[src/rtl/inst_fetch.sv]
`default_nettype none
// ============================================================================
//  Module   : inst_fetch
//  Purpose  : IF stage. Fetches aligned 64-bit pairs, predecodes branches and
//             hands 0/1/2 instructions to the instruction buffer. The optional
//             static backward-taken/forward-not-taken prediction is built when
//             FETCH_BTFN_EN is defined.
//  Revision : 1.0  initial release
// ============================================================================
module inst_fetch #(
  parameter logic [31:0] RESET_PC = 32'h0000_0000
) (
  input  logic        clk,
  input  logic        rst,
  output logic        imem_req,
  output logic [31:0] imem_addr,
  input  logic        imem_rvalid,
  input  logic [63:0] imem_rdata,
  input  logic        instbuf_full,
  input  logic        redirect,
  input  logic [31:0] redirect_pc,
  output logic [1:0]  issue,
  output logic        stop,
  output logic [31:0] out1_inst,
  output logic [31:0] out1_pc,
  output logic [31:0] out1_npc,
  output logic        out1_isbranch,
  output logic        out1_br_taken,
  output logic [31:0] out2_inst,
  output logic [31:0] out2_pc,
  output logic [31:0] out2_npc,
  output logic        out2_isbranch,
  output logic        out2_br_taken
);

  localparam logic [6:0] c_OP_BRANCH = 7'b1100011;
  localparam logic [6:0] c_OP_JAL    = 7'b1101111;
  localparam logic [6:0] c_OP_JALR   = 7'b1100111;

  typedef enum logic [1:0] {
    S_IDLE  = 2'd0,
    S_REQ   = 2'd1,
    S_ISSUE = 2'd2,
    S_DROP  = 2'd3
  } state_t;

  typedef struct packed {
    logic        isbranch;
    logic        taken;
    logic [31:0] npc;
  } pdec_t;

  typedef struct packed {
    logic [31:0] inst;
    logic [31:0] pc;
    logic [31:0] npc;
    logic        isbranch;
    logic        taken;
  } slot_t;

  function automatic pdec_t predecode(input logic [31:0] inst, input logic [31:0] pc);
    pdec_t d;
    d.isbranch = (inst[6:0] == c_OP_BRANCH) || (inst[6:0] == c_OP_JAL) ||
                 (inst[6:0] == c_OP_JALR);
    d.taken    = 1'b0;
    d.npc      = pc + 32'd4;
`ifdef FETCH_BTFN_EN
    begin
      logic [31:0] imm_b;
      logic [31:0] imm_j;
      imm_b = {{20{inst[31]}}, inst[7], inst[30:25], inst[11:8], 1'b0};
      imm_j = {{12{inst[31]}}, inst[19:12], inst[20], inst[30:21], 1'b0};
      if ((inst[6:0] == c_OP_BRANCH) && imm_b[31]) begin
        d.taken = 1'b1;
        d.npc   = pc + imm_b;
      end else if (inst[6:0] == c_OP_JAL) begin
        d.taken = 1'b1;
        d.npc   = pc + imm_j;
      end
    end
`endif
    return d;
  endfunction

  state_t      r_state;
  state_t      w_state_nxt;
  logic [31:0] r_pc;
  logic [1:0]  r_issue;
  slot_t       r_slot1;
  slot_t       r_slot2;

  logic [31:0] w_inst0;
  logic [31:0] w_inst1;
  logic [31:0] w_pc1;
  pdec_t       w_dec0;
  pdec_t       w_dec1;
  logic        w_single;
  slot_t       w_pair1;
  slot_t       w_pair2;
  slot_t       w_solo;

  assign w_inst0 = imem_rdata[31:0];
  assign w_inst1 = imem_rdata[63:32];
  assign w_pc1   = {r_pc[31:3], 3'b100};
  assign w_dec0  = predecode(w_inst0, r_pc);
  assign w_dec1  = predecode(w_inst1, w_pc1);

  // Odd-word entry or a taken slot-0 prediction leaves only one useful instruction.
  assign w_single = r_pc[2] | w_dec0.taken;
  assign w_pair1  = '{inst: w_inst0, pc: r_pc, npc: w_dec0.npc,
                      isbranch: w_dec0.isbranch, taken: w_dec0.taken};
  assign w_pair2  = '{inst: w_inst1, pc: w_pc1, npc: w_dec1.npc,
                      isbranch: w_dec1.isbranch, taken: w_dec1.taken};
  assign w_solo   = r_pc[2] ? w_pair2 : w_pair1;

  always_ff @(posedge clk or negedge rst) begin
    if (!rst) begin
      r_state <= S_IDLE;
    end else begin
      r_state <= w_state_nxt;
    end
  end

  always_comb begin
    w_state_nxt = r_state;
    unique case (r_state)
      S_IDLE:  w_state_nxt = S_REQ;
      S_REQ:   if (imem_rvalid) w_state_nxt = S_ISSUE;
      S_ISSUE: if (!instbuf_full) w_state_nxt = S_REQ;
      S_DROP:  if (imem_rvalid) w_state_nxt = S_REQ;
      default: w_state_nxt = S_IDLE;
    endcase
    // An outstanding request must still be drained, hence DROP from REQ.
    if (redirect) begin
      unique case (r_state)
        S_REQ:   w_state_nxt = imem_rvalid ? S_REQ : S_DROP;
        S_ISSUE: w_state_nxt = S_REQ;
        default: w_state_nxt = r_state;
      endcase
    end
  end

  always_ff @(posedge clk or negedge rst) begin
    if (!rst) begin
      r_pc    <= RESET_PC;
      r_issue <= 2'b00;
      r_slot1 <= '0;
      r_slot2 <= '0;
    end else if (redirect) begin
      r_pc    <= redirect_pc;
      r_issue <= 2'b00;
      r_slot1 <= '0;
      r_slot2 <= '0;
    end else if ((r_state == S_REQ) && imem_rvalid) begin
      if (w_single) begin
        r_issue <= 2'b01;
        r_slot1 <= '0;
        r_slot2 <= w_solo;
      end else begin
        r_issue <= 2'b11;
        r_slot1 <= w_pair1;
        r_slot2 <= w_pair2;
      end
    end else if ((r_state == S_ISSUE) && !instbuf_full) begin
      // Slot 2 always carries the last issued instruction.
      r_pc    <= r_slot2.npc;
      r_issue <= 2'b00;
      r_slot1 <= '0;
      r_slot2 <= '0;
    end
  end

  assign imem_req      = (r_state == S_REQ);
  assign imem_addr     = {r_pc[31:3], 3'b000};
  assign issue         = r_issue;
  assign stop          = (r_issue == 2'b00);
  assign out1_inst     = r_slot1.inst;
  assign out1_pc       = r_slot1.pc;
  assign out1_npc      = r_slot1.npc;
  assign out1_isbranch = r_slot1.isbranch;
  assign out1_br_taken = r_slot1.taken;
  assign out2_inst     = r_slot2.inst;
  assign out2_pc       = r_slot2.pc;
  assign out2_npc      = r_slot2.npc;
  assign out2_isbranch = r_slot2.isbranch;
  assign out2_br_taken = r_slot2.taken;

endmodule
`default_nettype wire

[config.mk]
export PLATFORM = asap7
export DESIGN_NAME = inst_fetch
export DESIGN_NICKNAME = d
export VERILOG_FILES = /design/src/rtl/inst_fetch.sv
export SDC_FILE = /design/constraint.sdc
export NUM_CORES = 1
export LEC_CHECK = 0
export BUFFER_PORTS_ARGS = -buffer_cell BUFx2_ASAP7_75t_R
export CAP_MARGIN = 10
export CORE_ASPECT_RATIO = 0.8
export CORE_MARGIN = 0.5
export CORE_UTILIZATION = 55
export CORNER = WC
export CTS_BUF_LIST = BUFx8_ASAP7_75t_R
export CTS_CLUSTER_DIAMETER = 25
export CTS_CLUSTER_SIZE = 8
export DETAILED_ROUTE_END_ITERATION = 8
export PLACE_DENSITY = 0.84
export SYNTH_ARGS = -nofsm -noshare
export SYNTH_HDL_FRONTEND = slang
export SYNTH_SLANG_ARGS = --single-unit
[constraint.sdc]
# times in ps, capacitances in fF
create_clock -name clk -period 1580 [get_ports clk]
set_clock_uncertainty 5 [all_clocks]
set_input_delay 158 -clock clk [delete_from_list [all_inputs] [get_ports clk]]
set_output_delay 158 -clock clk [all_outputs]
set_load 1 [all_outputs]
# Word level (Yosys, flattened, before mapping)
# Index checks and enable logic that the tools add are counted.
dict set report totals {
  ff_bits 232
}
dict set report classes {
  n_mux 20
  reduce_logical 13
  add_sub_neg 2
  eq_ne 14
}
# operator n
set op_table {}
lappend op_table {{$mux 98} 6}
lappend op_table {{$mux 32} 3}
lappend op_table {{$add 32x3->32 const B} 2}
lappend op_table {{$eq 7x7->1 const B} 6}
lappend op_table {{$mux 2} 9}
lappend op_table {{$pmux 2 s4} 1}
lappend op_table {{$ne 3x3->1 const B} 2}
lappend op_table {{$eq 2x2->1 const B} 2}
lappend op_table {{$logic_not 2->1} 2}
lappend op_table {{$logic_or 1x1->1} 4}
lappend op_table {{$pmux 2 s2} 1}
lappend op_table {{$reduce_and 4->1} 1}
lappend op_table {{$ne 3x1->1 const B} 1}
lappend op_table {{$ne 3x2->1 const B} 1}
lappend op_table {{$reduce_bool 3->1} 1}
lappend op_table {{$eq 2x1->1 const B} 1}
lappend op_table {{$logic_and 1x1->1} 2}
lappend op_table {{$ne 2x2->1 const B} 1}
lappend op_table {{$reduce_and 2->1} 1}
lappend op_table {{$reduce_bool 2->1} 1}
lappend op_table {{$logic_not 1->1} 1}

# Logic depth before layout (Yosys ltp)
# Gate-level depths: netlist of run 1.
dict set report logic_depth {
  ltp_word 6
  depth_mapped 8
  mapped_depth_nobuf 5
}

# Least setup slack after synthesis of run 1
# OpenSTA, ideal clock, no wires.
dict set report synth_timing {
  kind {reg2reg}
  startpoint {register r_pc[6]}
  endpoint {register r_slot2, in the netlist out2_npc[23]}
  synth_period_minus_slack_ps 520.0
  arrival_ps 482.1
  required_ps 1542.0
  path_buffers 2
  path_slack_ps 1060.0
  setup_time_ps 33.0
  path_stages_with_launch 8
  path_cell_list {DFFASRHQNx1 -> OR5x2 -> OR4x2 -> BUFx6f -> OR4x1 -> NAND2x1 -> AO32x1 -> BUFx3}
}
dict set report synth_between {
  elab_chain_len 3
}
# element line_no
set synth_lines {}
lappend synth_lines {{start: declaration} 87} ;# logic [31:0] r_pc;
lappend synth_lines {{start signal: assignment} 150} ;# r_pc <= redirect_pc;
lappend synth_lines {{start signal: assignment} 166} ;# r_pc <= r_slot2.npc;
lappend synth_lines {{$add 32x3->32} 66} ;# d.npc = pc + 32'd4;
lappend synth_lines {{$mux 98} 154} ;# end else if ((r_state == S_REQ) && imem_rvalid) begin
lappend synth_lines {{$mux 98} 149} ;# end else if (redirect) begin
lappend synth_lines {{end signal: assignment} 158} ;# r_slot2 <= w_solo;
lappend synth_lines {{end signal: assignment} 162} ;# r_slot2 <= w_pair2;
lappend synth_lines {{end: declaration} 90} ;# slot_t r_slot2;
# No other way between the ends.
# A chain may end at the register's enable or synchronous reset.

# Worst setup path in the final report of run 1
dict set report layout_timing {
  startpoint {input port redirect}
  endpoint {register r_slot2, in the netlist out2_npc[25]}
}
dict set report layout_between {
  elab_chain_len 1
  elab_cells_between_ends 2
  classes_between {mux (1); reduce/logical (1)}
}
# element line_no
set layout_lines {}
lappend layout_lines {{start: declaration} 20} ;# input logic redirect,
lappend layout_lines {{$reduce_bool 3->1 (no line) / $mux 98 (equally long branches)} n/a}
# Several ways; a longest one is shown, not always the timed one.

==> impl_results.md, run 1 <==
- Internal power: 0.000174 W
- First-pass GRT wire length: 4550 µm
- Clock network latency to the later pin of the worst-skew pair: 94 ps
- Routed WL per cell: 2.10 µm
- Path type of the worst setup path: primary input to flip-flop
- Boundary Pins: 333
- Horizontal die dimension: 18.8 µm
- Routed wire length: 2890 µm
- Starting Density: 55.8%
- Total setup violations reported at the end of the flow: 0
- Synthesized-area fraction occupied by ao, oa, aoi and oai cells: 19.4%
- Final antenna-violating net count: 0
- Achievable frequency: 1410 MHz
- Nature of the critical path startpoint: primary input
- Vias after detailed routing: 10100
- DP HPWL: 2020 µm
- Number of global-route vias before repair: 9156
- Number of nets at the end of the flow: 1365
- Final core utilization: 63.7%
- Warnings, synthesis: 1
- Most common cell after layout, fill and taps aside: BUFx2_ASAP7_75t_R
- RePlAce Congestion: 0.585
- Unrepaired setup endpoints after global routing: false
- Largest cells by area after synthesis: DFFASRHQNx1_ASAP7_75t_R, BUFx2_ASAP7_75t_R, AO32x1_ASAP7_75t_R
- Most frequent cells in the layout: BUFx2_ASAP7_75t_R, INVx1_ASAP7_75t_R, DFFASRHQNx1_ASAP7_75t_R, TIEHIx1_ASAP7_75t_R, AO32x1_ASAP7_75t_R
- Number of CTS-inserted buffers: 17
- Number of buffers inserted for hold repair after clock tree synthesis: 0
- Initial drt markers: 315
- Number of hold-slack violations in the final timing report: 0
- Antenna diode count: 0
- Die Footprint: 285 µm²
- # resized after CTS: 0
- Number of library cell types mapped by synthesis: 31
- Static Leakage: 1490 nW
- Area share of xor/xnor cells in the synthesized design: 1.07%
- Worst IR drop on VDD: 0.754 mV
- Height of the die: 15.2 µm
- Rel. slew slack: -65.3%
- Mean instance size in the synthesized netlist: 0.138 µm²
- Post-synth design cell area: 139 µm²
- Post-CTS Setup Bufs: 0
- Clock tree root buffer cell: BUFx8_ASAP7_75t_R
- CP Capture Type: flip-flop
- Final critical path time including I/O delays and setup: 709 ps
- Internal reg-to-reg setup slack: 910 ps
- Post-Syn Instances: 1008
- Largest family of logic cells by synthesized area: buffers and inverters
- Post-synth top area share: 52.2%
- Layout cell share with drive strength beyond 1: 32.4%
- # port buffers: 321
- Share of flip-flops with an asynchronous set or reset after synthesis: 100%
- Final Max Slew Viols: 112
- Power per cell area: 1780 nW/µm²
- Register clock-pin slew on the reported worst setup and hold paths: 33 ps
- Growth of design area from synthesis to finish: 14.1%
- Seq cells post-synth: 191
- Required time at the endpoint of the critical path: 1631 ps
- Reported max-cap violation count: 0
- Flip-flop cell with the highest count after synthesis: DFFASRHQNx1_ASAP7_75t_R
- Status: finished with violations
- Number of levels in the clock H-tree: 4
- DRC errors left: 0
- Adder-Cell Fraction of Synth Area: 0%
- Core area: 249 µm²
- Sequential power share: 39.9%
- Share of synthesized area occupied by flip-flops and latches: 52.2%
- Arrival time of data at the critical path endpoint: 761 ps
- Simple-gate share of the synthesized area: 5.59%
- Number of clock sinks seen by CTS: 191
- Violations in the final reports: slew limit
- Number of cell instances on the worst register-to-register path: 5
- Average via count per standard cell: 7.29
- Count of TritonRoute iterations in the first routing pass: 4
- CTS tree: done
- Filler Cell Count: 1249
- Multi-input gate area in the final layout: 36.2 µm²
- Total grt overflow: 0
- Setup TNS: 0 ps
- Maximum number of pins on one net before global-route repair: 158
- Worst-Margin Slew: 529 ps
- Net switching share of the total power: 37.7%
- Reg-to-Reg End: out2_pc[17]
- Total GRT Usage: 12.4%
- Site Rows: 52
- Worst min-delay path class: primary input to asynchronous set/reset pin
- Biggest fanout along the worst timing path: 45
- Cell type contributing the most total cell area after synthesis: DFFASRHQNx1_ASAP7_75t_R
- Sequential Area: 72.4 µm²
- Combinational fraction of design power: 32.2%
- Origin of the critical flop-to-flop path: r_state[0]
- Final worst-path cycle share: 44.9%
- Fraction of power consumed by the clock network: 27.9%
- Buffer depth of the longest clock path: 2
- Net switching power: 0.000107 W
kinds of logic after synthesis:
logic type | count (synthesis)
buffers and inverters | 490
AND/OR/NAND/NOR | 84
other | 2
XOR/XNOR | 9
AO/OA/AOI/OAI | 232
flip-flops | 191
state kept, by name (all words and copies together) (netlist names):
| name | flops |
|---|---|
| out2_inst | 32 |
| out1_npc | 30 |
| out1_isbranch | 1 |
| out2_npc | 29 |
| out1_pc | 2 |
| r_pc | 32 |
| out2_isbranch | 1 |
| r_state | 2 |
| out2_pc | 29 |
| issue | 1 |
| out1_inst | 32 |
cell type report:
| cell class | instances | area share, % |
|---|---|---|
| clock inverter | 13 | 1.18 |
| tap | 104 | 1.91 |
| inverter | 197 | 5.45 |
| multi-input combinational | 325 | 22.9 |
| timing repair buffer | 330 | 15.3 |
| clock buffer | 18 | 1.99 |
| sequential | 191 | 45.7 |
| tie | 202 | 5.58 |
synthesized netlist by cell type, types with 4 or more instances:
| library cell | instances |
|---|---|
| BUFx2_ASAP7_75t_R | 289 |
| XNOR2x2_ASAP7_75t_R | 5 |
| DFFASRHQNx1_ASAP7_75t_R | 191 |
| AND2x2_ASAP7_75t_R | 4 |
| OAI21x1_ASAP7_75t_R | 7 |
| OA211x2_ASAP7_75t_R | 29 |
| AOI21x1_ASAP7_75t_R | 30 |
| OR3x1_ASAP7_75t_R | 12 |
| AO21x1_ASAP7_75t_R | 5 |
| AO32x1_ASAP7_75t_R | 155 |
| NAND2x1_ASAP7_75t_R | 42 |
| INVx1_ASAP7_75t_R | 196 |
| OR4x1_ASAP7_75t_R | 8 |
worst max-delay path: stages:
cell                delay [ps]
BUFx3_ASAP7_75t_R           60
INVx1_ASAP7_75t_R           56
AND2x2_ASAP7_75t_R         103
AND2x2_ASAP7_75t_R         154
BUFx2_ASAP7_75t_R          149
AO32x1_ASAP7_75t_R          70
per-stage QoR:
step | cell area, µm² | cells | total power (W) | worst slack [ps] | hold slack (ps)
global placement | 153 | 1349 | 0.000203 | 795 | 78.4
detailed placement | 153 | 1349 | 0.000205 | 779 | 80.5
floorplan | 148 | 1208 | 0.000191 | 1060 | 75.7
global route | 158 | 1380 | 0.000292 | 855 | 69.2
CTS | 158 | 1380 | 0.000283 | 877 | 80.1
finish | 158 | 1380 | 0.000282 | 871 | 63.7
worst max path at each step:
stage	from	to	slack [ps]	cells past startpoint
floorplan	r_pc[6]	out2_npc[23]	1060	7
global placement	redirect	out2_npc[25]	795	6
detailed placement	redirect	out2_npc[25]	779	6
CTS	redirect	out2_npc[25]	877	6
global route	redirect	out2_npc[25]	855	6
finish	redirect	out2_npc[25]	871	6
metal layers:
layer	wire, µm	GRT usage [%]
M2	904	29.1
M3	1320	23.2
M4	542	6.05
M5	126	3.30
M6	0	0
M7	0	0
power by group through the flow:
stage	combinational [W]	clock, W	sequential [W]
floorplan	0.0000791	0	0.000112
global placement	0.0000892	0	0.000114
detailed placement	0.0000903	0	0.000115
CTS	0.0000905	0.0000794	0.000113
global route	0.0000958	0.0000828	0.000114
finish	0.0000909	0.0000788	0.000113
No activity file was read; power rests on OpenSTA's default activity.
==> run 2, diff against run 1 <==
ABC_AREA = 1   (was not set)
CORE_UTILIZATION = 49   (was 55)
PLACE_DENSITY = 0.78   (was 0.84)
clock period = 642 ps   (was 1580 ps; I/O delays follow)
==> impl_results.md, run 2 <==
- Status: complete, no violations
- Number of cell instances on the worst register-to-register path: 8 (+3)
- Post-synth top area share: 49.2% (-3.0 points)
- Commonest cells post-synth: INVx1_ASAP7_75t_R, DFFASRHQNx1_ASAP7_75t_R, BUFx2_ASAP7_75t_R, NOR2x1_ASAP7_75t_R, AO21x1_ASAP7_75t_R
- Number of hold-slack violations in the final timing report: 0 (unchanged)
- Path type of the worst setup path: flip-flop to flip-flop
- Number of levels in the clock H-tree: 4 (unchanged)
- Buffer depth of the longest clock path: 2 (unchanged)
- Arrival time of data at the critical path endpoint: 571 ps (-189 ps)
- Register clock-pin slew on the reported worst setup and hold paths: 29 ps (-4 ps)
- Post-synth design cell area: 147 µm² (+6.0%)
- Nature of the critical path startpoint: flip-flop
- Worst min-delay path class: primary input to flip-flop
- CTS tree: done
- Die Footprint: 336 µm² (+18%)
- Power per cell area: 3780 nW/µm² (+110%)
- Number of library cell types mapped by synthesis: 32 (+3.2%)
- Area share of xor/xnor cells in the synthesized design: 0.981% (-0.090 points)
- Share of synthesized area occupied by flip-flops and latches: 49.2% (-3.0 points)
- Cell type contributing the most total cell area after synthesis: DFFASRHQNx1_ASAP7_75t_R
- Biggest fanout along the worst timing path: 28 (-38%)
- Final non-filler cell total: 1633 (+18%)
- Post-Syn Instances: 1068 (+6.0%)
- Total GRT Usage: 12.2% (-0.23 points)
- Final antenna-violating net count: 0 (unchanged)
- Reported max-cap violation count: 0 (unchanged)
- Routed wire length: 3390 µm (+17%)
- Growth of design area from synthesis to finish: 22.1%
- Number of nets at the end of the flow: 1609 (+18%)
- Post-CTS Setup Bufs: 0 (unchanged)
- Simple-gate share of the synthesized area: 15.8% (+10 points)
- Achievable frequency: 1950 MHz
- Hold path depth: 3
- Final instance area: 180 µm² (+13%)
- Setup TNS: 0 ps (unchanged)
- Mean instance size in the synthesized netlist: 0.138 µm² (about the same)
- First-pass GRT wire length: 5140 µm (+13%)
- Number of CTS-inserted buffers: 17 (unchanged)
- Site Rows: 57 (+9.6%)
- Origin of the critical flop-to-flop path: r_state[1]
- Routed WL per cell: 2.07 µm (-1.1%)
- Count leader, synth: INVx1_ASAP7_75t_R
- DRC errors left: 0 (unchanged)
- Worst IR drop on VDD: 1.75 mV (+130%)
- Most congested layer reported by global routing: M2
- Warnings, synthesis: 1 (unchanged)
- M4 Use GR: 5.29% (-0.76 points)
- CP max stage delay: 115 ps (-39 ps)
- Final worst-path cycle share: 80.0%
- Internal reg-to-reg setup slack: 128 ps (-782 ps)
- Flip-flop cell with the highest count after synthesis: DFFASRHQNx1_ASAP7_75t_R
- Total grt overflow: 0 (unchanged)
- # resized after CTS: 0 (unchanged)
- Unrepaired setup endpoints after global routing: false
- Required time at the endpoint of the critical path: 699 ps (-932 ps)
- Hold path startpoint: imem_rdata[6]
- Min-Delay Endpoint: out1_inst[6]
- Seq cells post-synth: 191 (unchanged)
- Most common cell after layout, fill and taps aside: BUFx2_ASAP7_75t_R
- Total setup violations reported at the end of the flow: 0 (unchanged)
- DP Cell Count: 1537 (+14%)
- Ordered list of cells on the worst path: INVx2 > NOR2x2 > NAND2x2 > INVx2 > NOR2x2 > BUFx5 > NAND2x1 > NAND3x1
- M3 usage: 22.5% (-0.73 points)
- RePlAce Congestion: 0.574 (-1.8%)
- Horizontal die dimension: 20.4 µm (+8.6%)
- Average via count per standard cell: 6.79 (-6.9%)
- Adder-Cell Fraction of Synth Area: 0% (unchanged)
- Boundary Pins: 333 (unchanged)
- Synthesized-area fraction occupied by ao, oa, aoi and oai cells: 18.2% (-1.2 points)
- Static Leakage: 1860 nW (+24%)
- Clock tree root buffer cell: BUFx8_ASAP7_75t_R
- Rel. slew slack: 25.1% (+90 points)
- DP HPWL: 2450 µm (+21%)
- Count of TritonRoute iterations in the first routing pass: 4 (unchanged)
- Antenna diode count: 0 (unchanged)
- Core area: 298 µm² (+20%)
- Worst-Margin Slew: 240 ps (-289 ps)
- Final Max Slew Viols: 0 (-100%)
- Reg-to-Reg End: out2_npc[16]
- Most frequent cells in the layout: BUFx2_ASAP7_75t_R, INVx1_ASAP7_75t_R, DFFASRHQNx1_ASAP7_75t_R, TIEHIx1_ASAP7_75t_R, NOR2x1_ASAP7_75t_R
- Maximum number of pins on one net before global-route repair: 80 (-49%)
- Starting Density: 49.5% (-6.4 points)
- # port buffers: 321 (unchanged)
- Final critical path time including I/O delays and setup: 514 ps
- Number of clock sinks seen by CTS: 191 (unchanged)
- Clock network latency to the later pin of the worst-skew pair: 95 ps (about the same)
- Largest family of logic cells by synthesized area: compound AO/OA/AOI/OAI gates
- Height of the die: 16.5 µm (+8.5%)
- Number of global-route vias before repair: 9917 (+8.3%)
- Post-Place Cell Area: 170 µm² (+11%)
- CP Capture Type: flip-flop
- Vias after detailed routing: 11100 (+10%)
- Initial drt markers: 203 (-36%)
- Layout cell share with drive strength beyond 1: 34.5% (+2.1 points)
- Largest cells by area after synthesis: DFFASRHQNx1_ASAP7_75t_R, BUFx2_ASAP7_75t_R, NOR2x1_ASAP7_75t_R
- Cell type of the slowest stage on the worst timing path: DFFASRHQNx1_ASAP7_75t_R
- Global Route M2 Usage: 30.1% (+1.0 points)
- Share of flip-flops with an asynchronous set or reset after synthesis: 100% (unchanged)
[run 2: what timing repair did]
item,in CTS,in global routing
endpoints found under the hold margin,142,0
endpoints found under the setup margin,0,0
hold buffers,66,0
[run 2: worst max path at each step]
stage / start / to / slack (ps) / cells after the start
global placement: r_state[1] / out2_npc[16] / 146 / 8
floorplan: r_state[0] / out1_npc[9] / 228 / 8
CTS: r_state[1] / out2_npc[16] / 136 / 8
global route: r_state[1] / out2_npc[16] / 110 / 8
finish: r_state[1] / out2_npc[16] / 128 / 8
detailed placement: r_state[1] / out2_npc[16] / 141 / 8
[run 2: cells by family after synthesis]
| logic type | count (synthesis) |
|---|---|
| buf+inv | 388 |
| simple gates | 244 |
| xor+xnor | 9 |
| compound gates | 234 |
| other cells | 2 |
| flops | 191 |
[run 2: worst max-delay path, delay by kind of cell, from the launching register on]
kind                   cells  cell delay, ps
buffers and inverters      3             151
DFF                        1             115
and+or+nand+nor            5             196
[run 2: layout make-up]
type	count	area [µm²]
clock buffers	18	3.15
clock inverters	12	1.47
fillers	1543	118
inverters	207	9.14
multi-input cells	487	51.5
flip-flops and latches	191	72.4
well taps	114	3.32
tie cells	202	8.84
repair buffers	402	29.8
[run 2: metrics by stage]
step           hold WS, ps  setup slack, ps  utilization (%)  power (W)
2_1_floorplan         31.0              228                -   0.000445
3_3_place_gp          78.4              146             57.2   0.000491
3_5_place_dp          80.0              141             57.2   0.000494
4_1_cts               1.99              136             60.4   0.000680
5_1_grt               2.83              110             60.4   0.000703
6_report              4.87              128             60.4   0.000679
[run 2: where the power goes]
group          switching, W  internal [W]
Sequential        0.0000277      0.000234
Combinational      0.000136     0.0000968
Clock              0.000100     0.0000818
[run 2: routing by layer]
metal / vias up / routed length [µm]
M7: - / 0
M2: 5940 / 1200
M4: 158 / 573
M5: 0 / 104
M3: 1055 / 1510
M6: 0 / 0
M1: 3939 / -
==> run 3, diff against run 2 <==
CORE_UTILIZATION = 55   (was 49)
PLACE_DENSITY = 0.83   (was 0.78)
clock period = 490 ps   (was 642 ps; I/O delays follow)
==> impl_results.md, run 3 (synthesized netlist as in run 2, its figures left out) <==
- Total GRT Usage: 13.7% (+1.6 points)
- Setup TNS: 0 ps (unchanged)
- Internal reg-to-reg setup slack: 18 ps (-110 ps)
- Nature of the critical path startpoint: flip-flop
- RePlAce Congestion: 0.577 (+0.54%)
- Worst-Margin Slew: 232 ps (-7.60 ps)
- Growth of design area from synthesis to finish: 25.5%
- Achievable frequency: 2120 MHz (+8.9%)
- Static Leakage: 1930 nW (+3.8%)
- Clock network latency to the later pin of the worst-skew pair: 97 ps (about the same)
- Most common cell after layout, fill and taps aside: BUFx2_ASAP7_75t_R
- Most frequent cells in the layout: BUFx2_ASAP7_75t_R, INVx1_ASAP7_75t_R, DFFASRHQNx1_ASAP7_75t_R, TIEHIx1_ASAP7_75t_R, NOR2x1_ASAP7_75t_R
- Routed length on M3: 1590 µm (+5.3%)
- Wire length on M4: 614 µm (+7.2%)
- Routed wire length: 3460 µm (+2.1%)
- Power per cell area: 4900 nW/µm² (+30%)
- Antenna diode count: 0 (unchanged)
- Total grt overflow: 0 (unchanged)
- Final antenna-violating net count: 0 (unchanged)
- Core area: 265 µm² (-11%)
- M4 Use GR: 5.25% (-0.039 points)
- # port buffers: 321 (unchanged)
- Path type of the worst setup path: flip-flop to flip-flop
- Number of CTS-inserted buffers: 17 (unchanged)
- Number of nets at the end of the flow: 1669 (+3.7%)
- First-pass GRT wire length: 5220 µm (+1.6%)
- Starting Density: 55.5% (+6.0 points)
- Buffer depth of the longest clock path: 2 (unchanged)
- Hold path depth: 3 (unchanged)
- Total setup violations reported at the end of the flow: 0 (unchanged)
- Average via count per standard cell: 6.70 (-1.4%)
- Status: complete, no violations
- Filler Cell Count: 1293 (-16%)
- Reported max-cap violation count: 0 (unchanged)
- Ordered list of cells on the worst path: INVx2 > NOR2x2 > NAND2x2 > BUFx2 > AO32x1
- Final worst-path cycle share: 96.3% (+16 points)
- Worst min-delay path class: primary input to flip-flop
- Min-Delay Endpoint: out2_inst[0]
- M2 routed wirelength after detailed routing: 1150 µm (-4.7%)
- Initial drt markers: 146 (-28%)
- Routed WL per cell: 2.05 µm (-1.3%)
- Final Max Slew Viols: 0 (unchanged)
- Horizontal die dimension: 19.3 µm (-5.3%)
- Site Rows: 54 (-5.3%)
- Unrepaired setup endpoints after global routing: false
- Number of hold-slack violations in the final timing report: 0 (unchanged)
- Clock tree root buffer cell: BUFx8_ASAP7_75t_R
- Final core utilization: 69.6% (+9.3 points)
- Maximum number of pins on one net before global-route repair: 87 (+8.8%)
- Die Footprint: 301 µm² (-10%)
- Number of cell instances on the worst register-to-register path: 5 (-3)
- CTS tree: done
- Register clock-pin slew on the reported worst setup and hold paths: 29 ps (about the same)
- Required time at the endpoint of the critical path: 545 ps (-154 ps)
- Origin of the critical flop-to-flop path: r_state[1]
- Number of global-route vias before repair: 10300 (+4.0%)
- Arrival time of data at the critical path endpoint: 527 ps (-44 ps)
- M3 usage: 25.8% (+3.3 points)
- Number of clock sinks seen by CTS: 191 (unchanged)
- CP max stage delay: 117 ps (+2 ps)
- Number of levels in the clock H-tree: 4 (unchanged)
- CP Capture Type: flip-flop
- DRC errors left: 0 (unchanged)
- Global Route M2 Usage: 34.0% (+3.9 points)
- Reg-to-Reg End: out2_inst[8]
- Rel. slew slack: 27.5% (+2.4 points)
- Count of TritonRoute iterations in the first routing pass: 4 (unchanged)
- Biggest fanout along the worst timing path: 42 (+50%)
- Layout cell share with drive strength beyond 1: 36.9% (+2.4 points)
- Height of the die: 15.6 µm (-5.3%)
- Hold path startpoint: imem_rdata[32]
- Vias after detailed routing: 11300 (+2.0%)
- Cell type of the slowest stage on the worst timing path: BUFx2_ASAP7_75t_R
- DP HPWL: 2410 µm (-1.6%)
- Boundary Pins: 333 (unchanged)
- Most congested layer reported by global routing: M2
- Worst IR drop on VDD: 2.58 mV (+48%)
- Final critical path time including I/O delays and setup: 472 ps (-42.1 ps)
[run 3: stage by stage]
| stage | instance area (µm²) | instances | power [W] | setup slack [ps] | hold WS [ps] |
|---|---|---|---|---|---|
| after detailed placement | 171 | 1543 | 0.000651 | 40.3 | 78.5 |
| after CTS | 183 | 1667 | 0.000900 | 35.9 | 0.0135 |
| after floorplan | 156 | 1268 | 0.000583 | 75.9 | 15.8 |
| final | 185 | 1689 | 0.000905 | 18.3 | 4.60 |
| after global routing | 185 | 1689 | 0.000937 | 7.58 | 0.240 |
| after global placement | 171 | 1543 | 0.000646 | 47.6 | 76.9 |
[run 3: repair_timing]
action,CTS,global route
resized for setup,0,0
setup buffers,0,0
hold buffers,92,22
endpoints found under the hold margin,152,22
[run 3: layer usage]
| layer | vias to the layer above | share of wire [%] |
|---|---|---|
| M7 | - | 0 |
| M1 | 4061 | - |
| M5 | 0 | 3.2 |
| M2 | 5952 | 33 |
| M3 | 1133 | 46 |
| M4 | 165 | 18 |
| M6 | 0 | 0 |
[run 3: power breakdown]
| group | total (W) | switching [W] | internal [W] |
|---|---|---|---|
| Combinational | 0.000320 | 0.000183 | 0.000135 |
| Sequential | 0.000342 | 0.0000353 | 0.000306 |
| Clock | 0.000244 | 0.000138 | 0.000106 |
| Total | 0.000905 | 0.000357 | 0.000547 |
[run 3: worst max-delay path by stage]
stage	start	slack [ps]	depth (start not counted)	to
2_1_floorplan	r_state[0]	76	8	out1_npc[9]
3_3_place_gp	r_state[1]	48	5	out2_inst[22]
3_5_place_dp	r_state[1]	40	5	out2_pc[25]
4_1_cts	r_state[1]	36	5	out2_inst[18]
5_1_grt	r_state[1]	8	5	out2_inst[8]
6_report	r_state[1]	18	5	out2_inst[8]
[run 3: worst max-delay path: cells and delay by family, from the launching register on]
kind	cells	cell delay (ps)
and+or+nand+nor	2	72
buffers and inverters	2	152
DFF	1	115
AOI/OAI and AO/OA	1	66
[run 3: area by class of cell]
cell class              instances  area, µm²  area share, %
inverters                     207       9.14           4.95
well taps                     108       3.15           1.70
multi-input cells             487       51.5           27.9
clock buffers                  17       2.97           1.61
repair buffers                462       34.5           18.7
flip-flops and latches        191       72.4           39.2
tie cells                     202       8.84           4.78
clock inverters                15       2.23           1.21
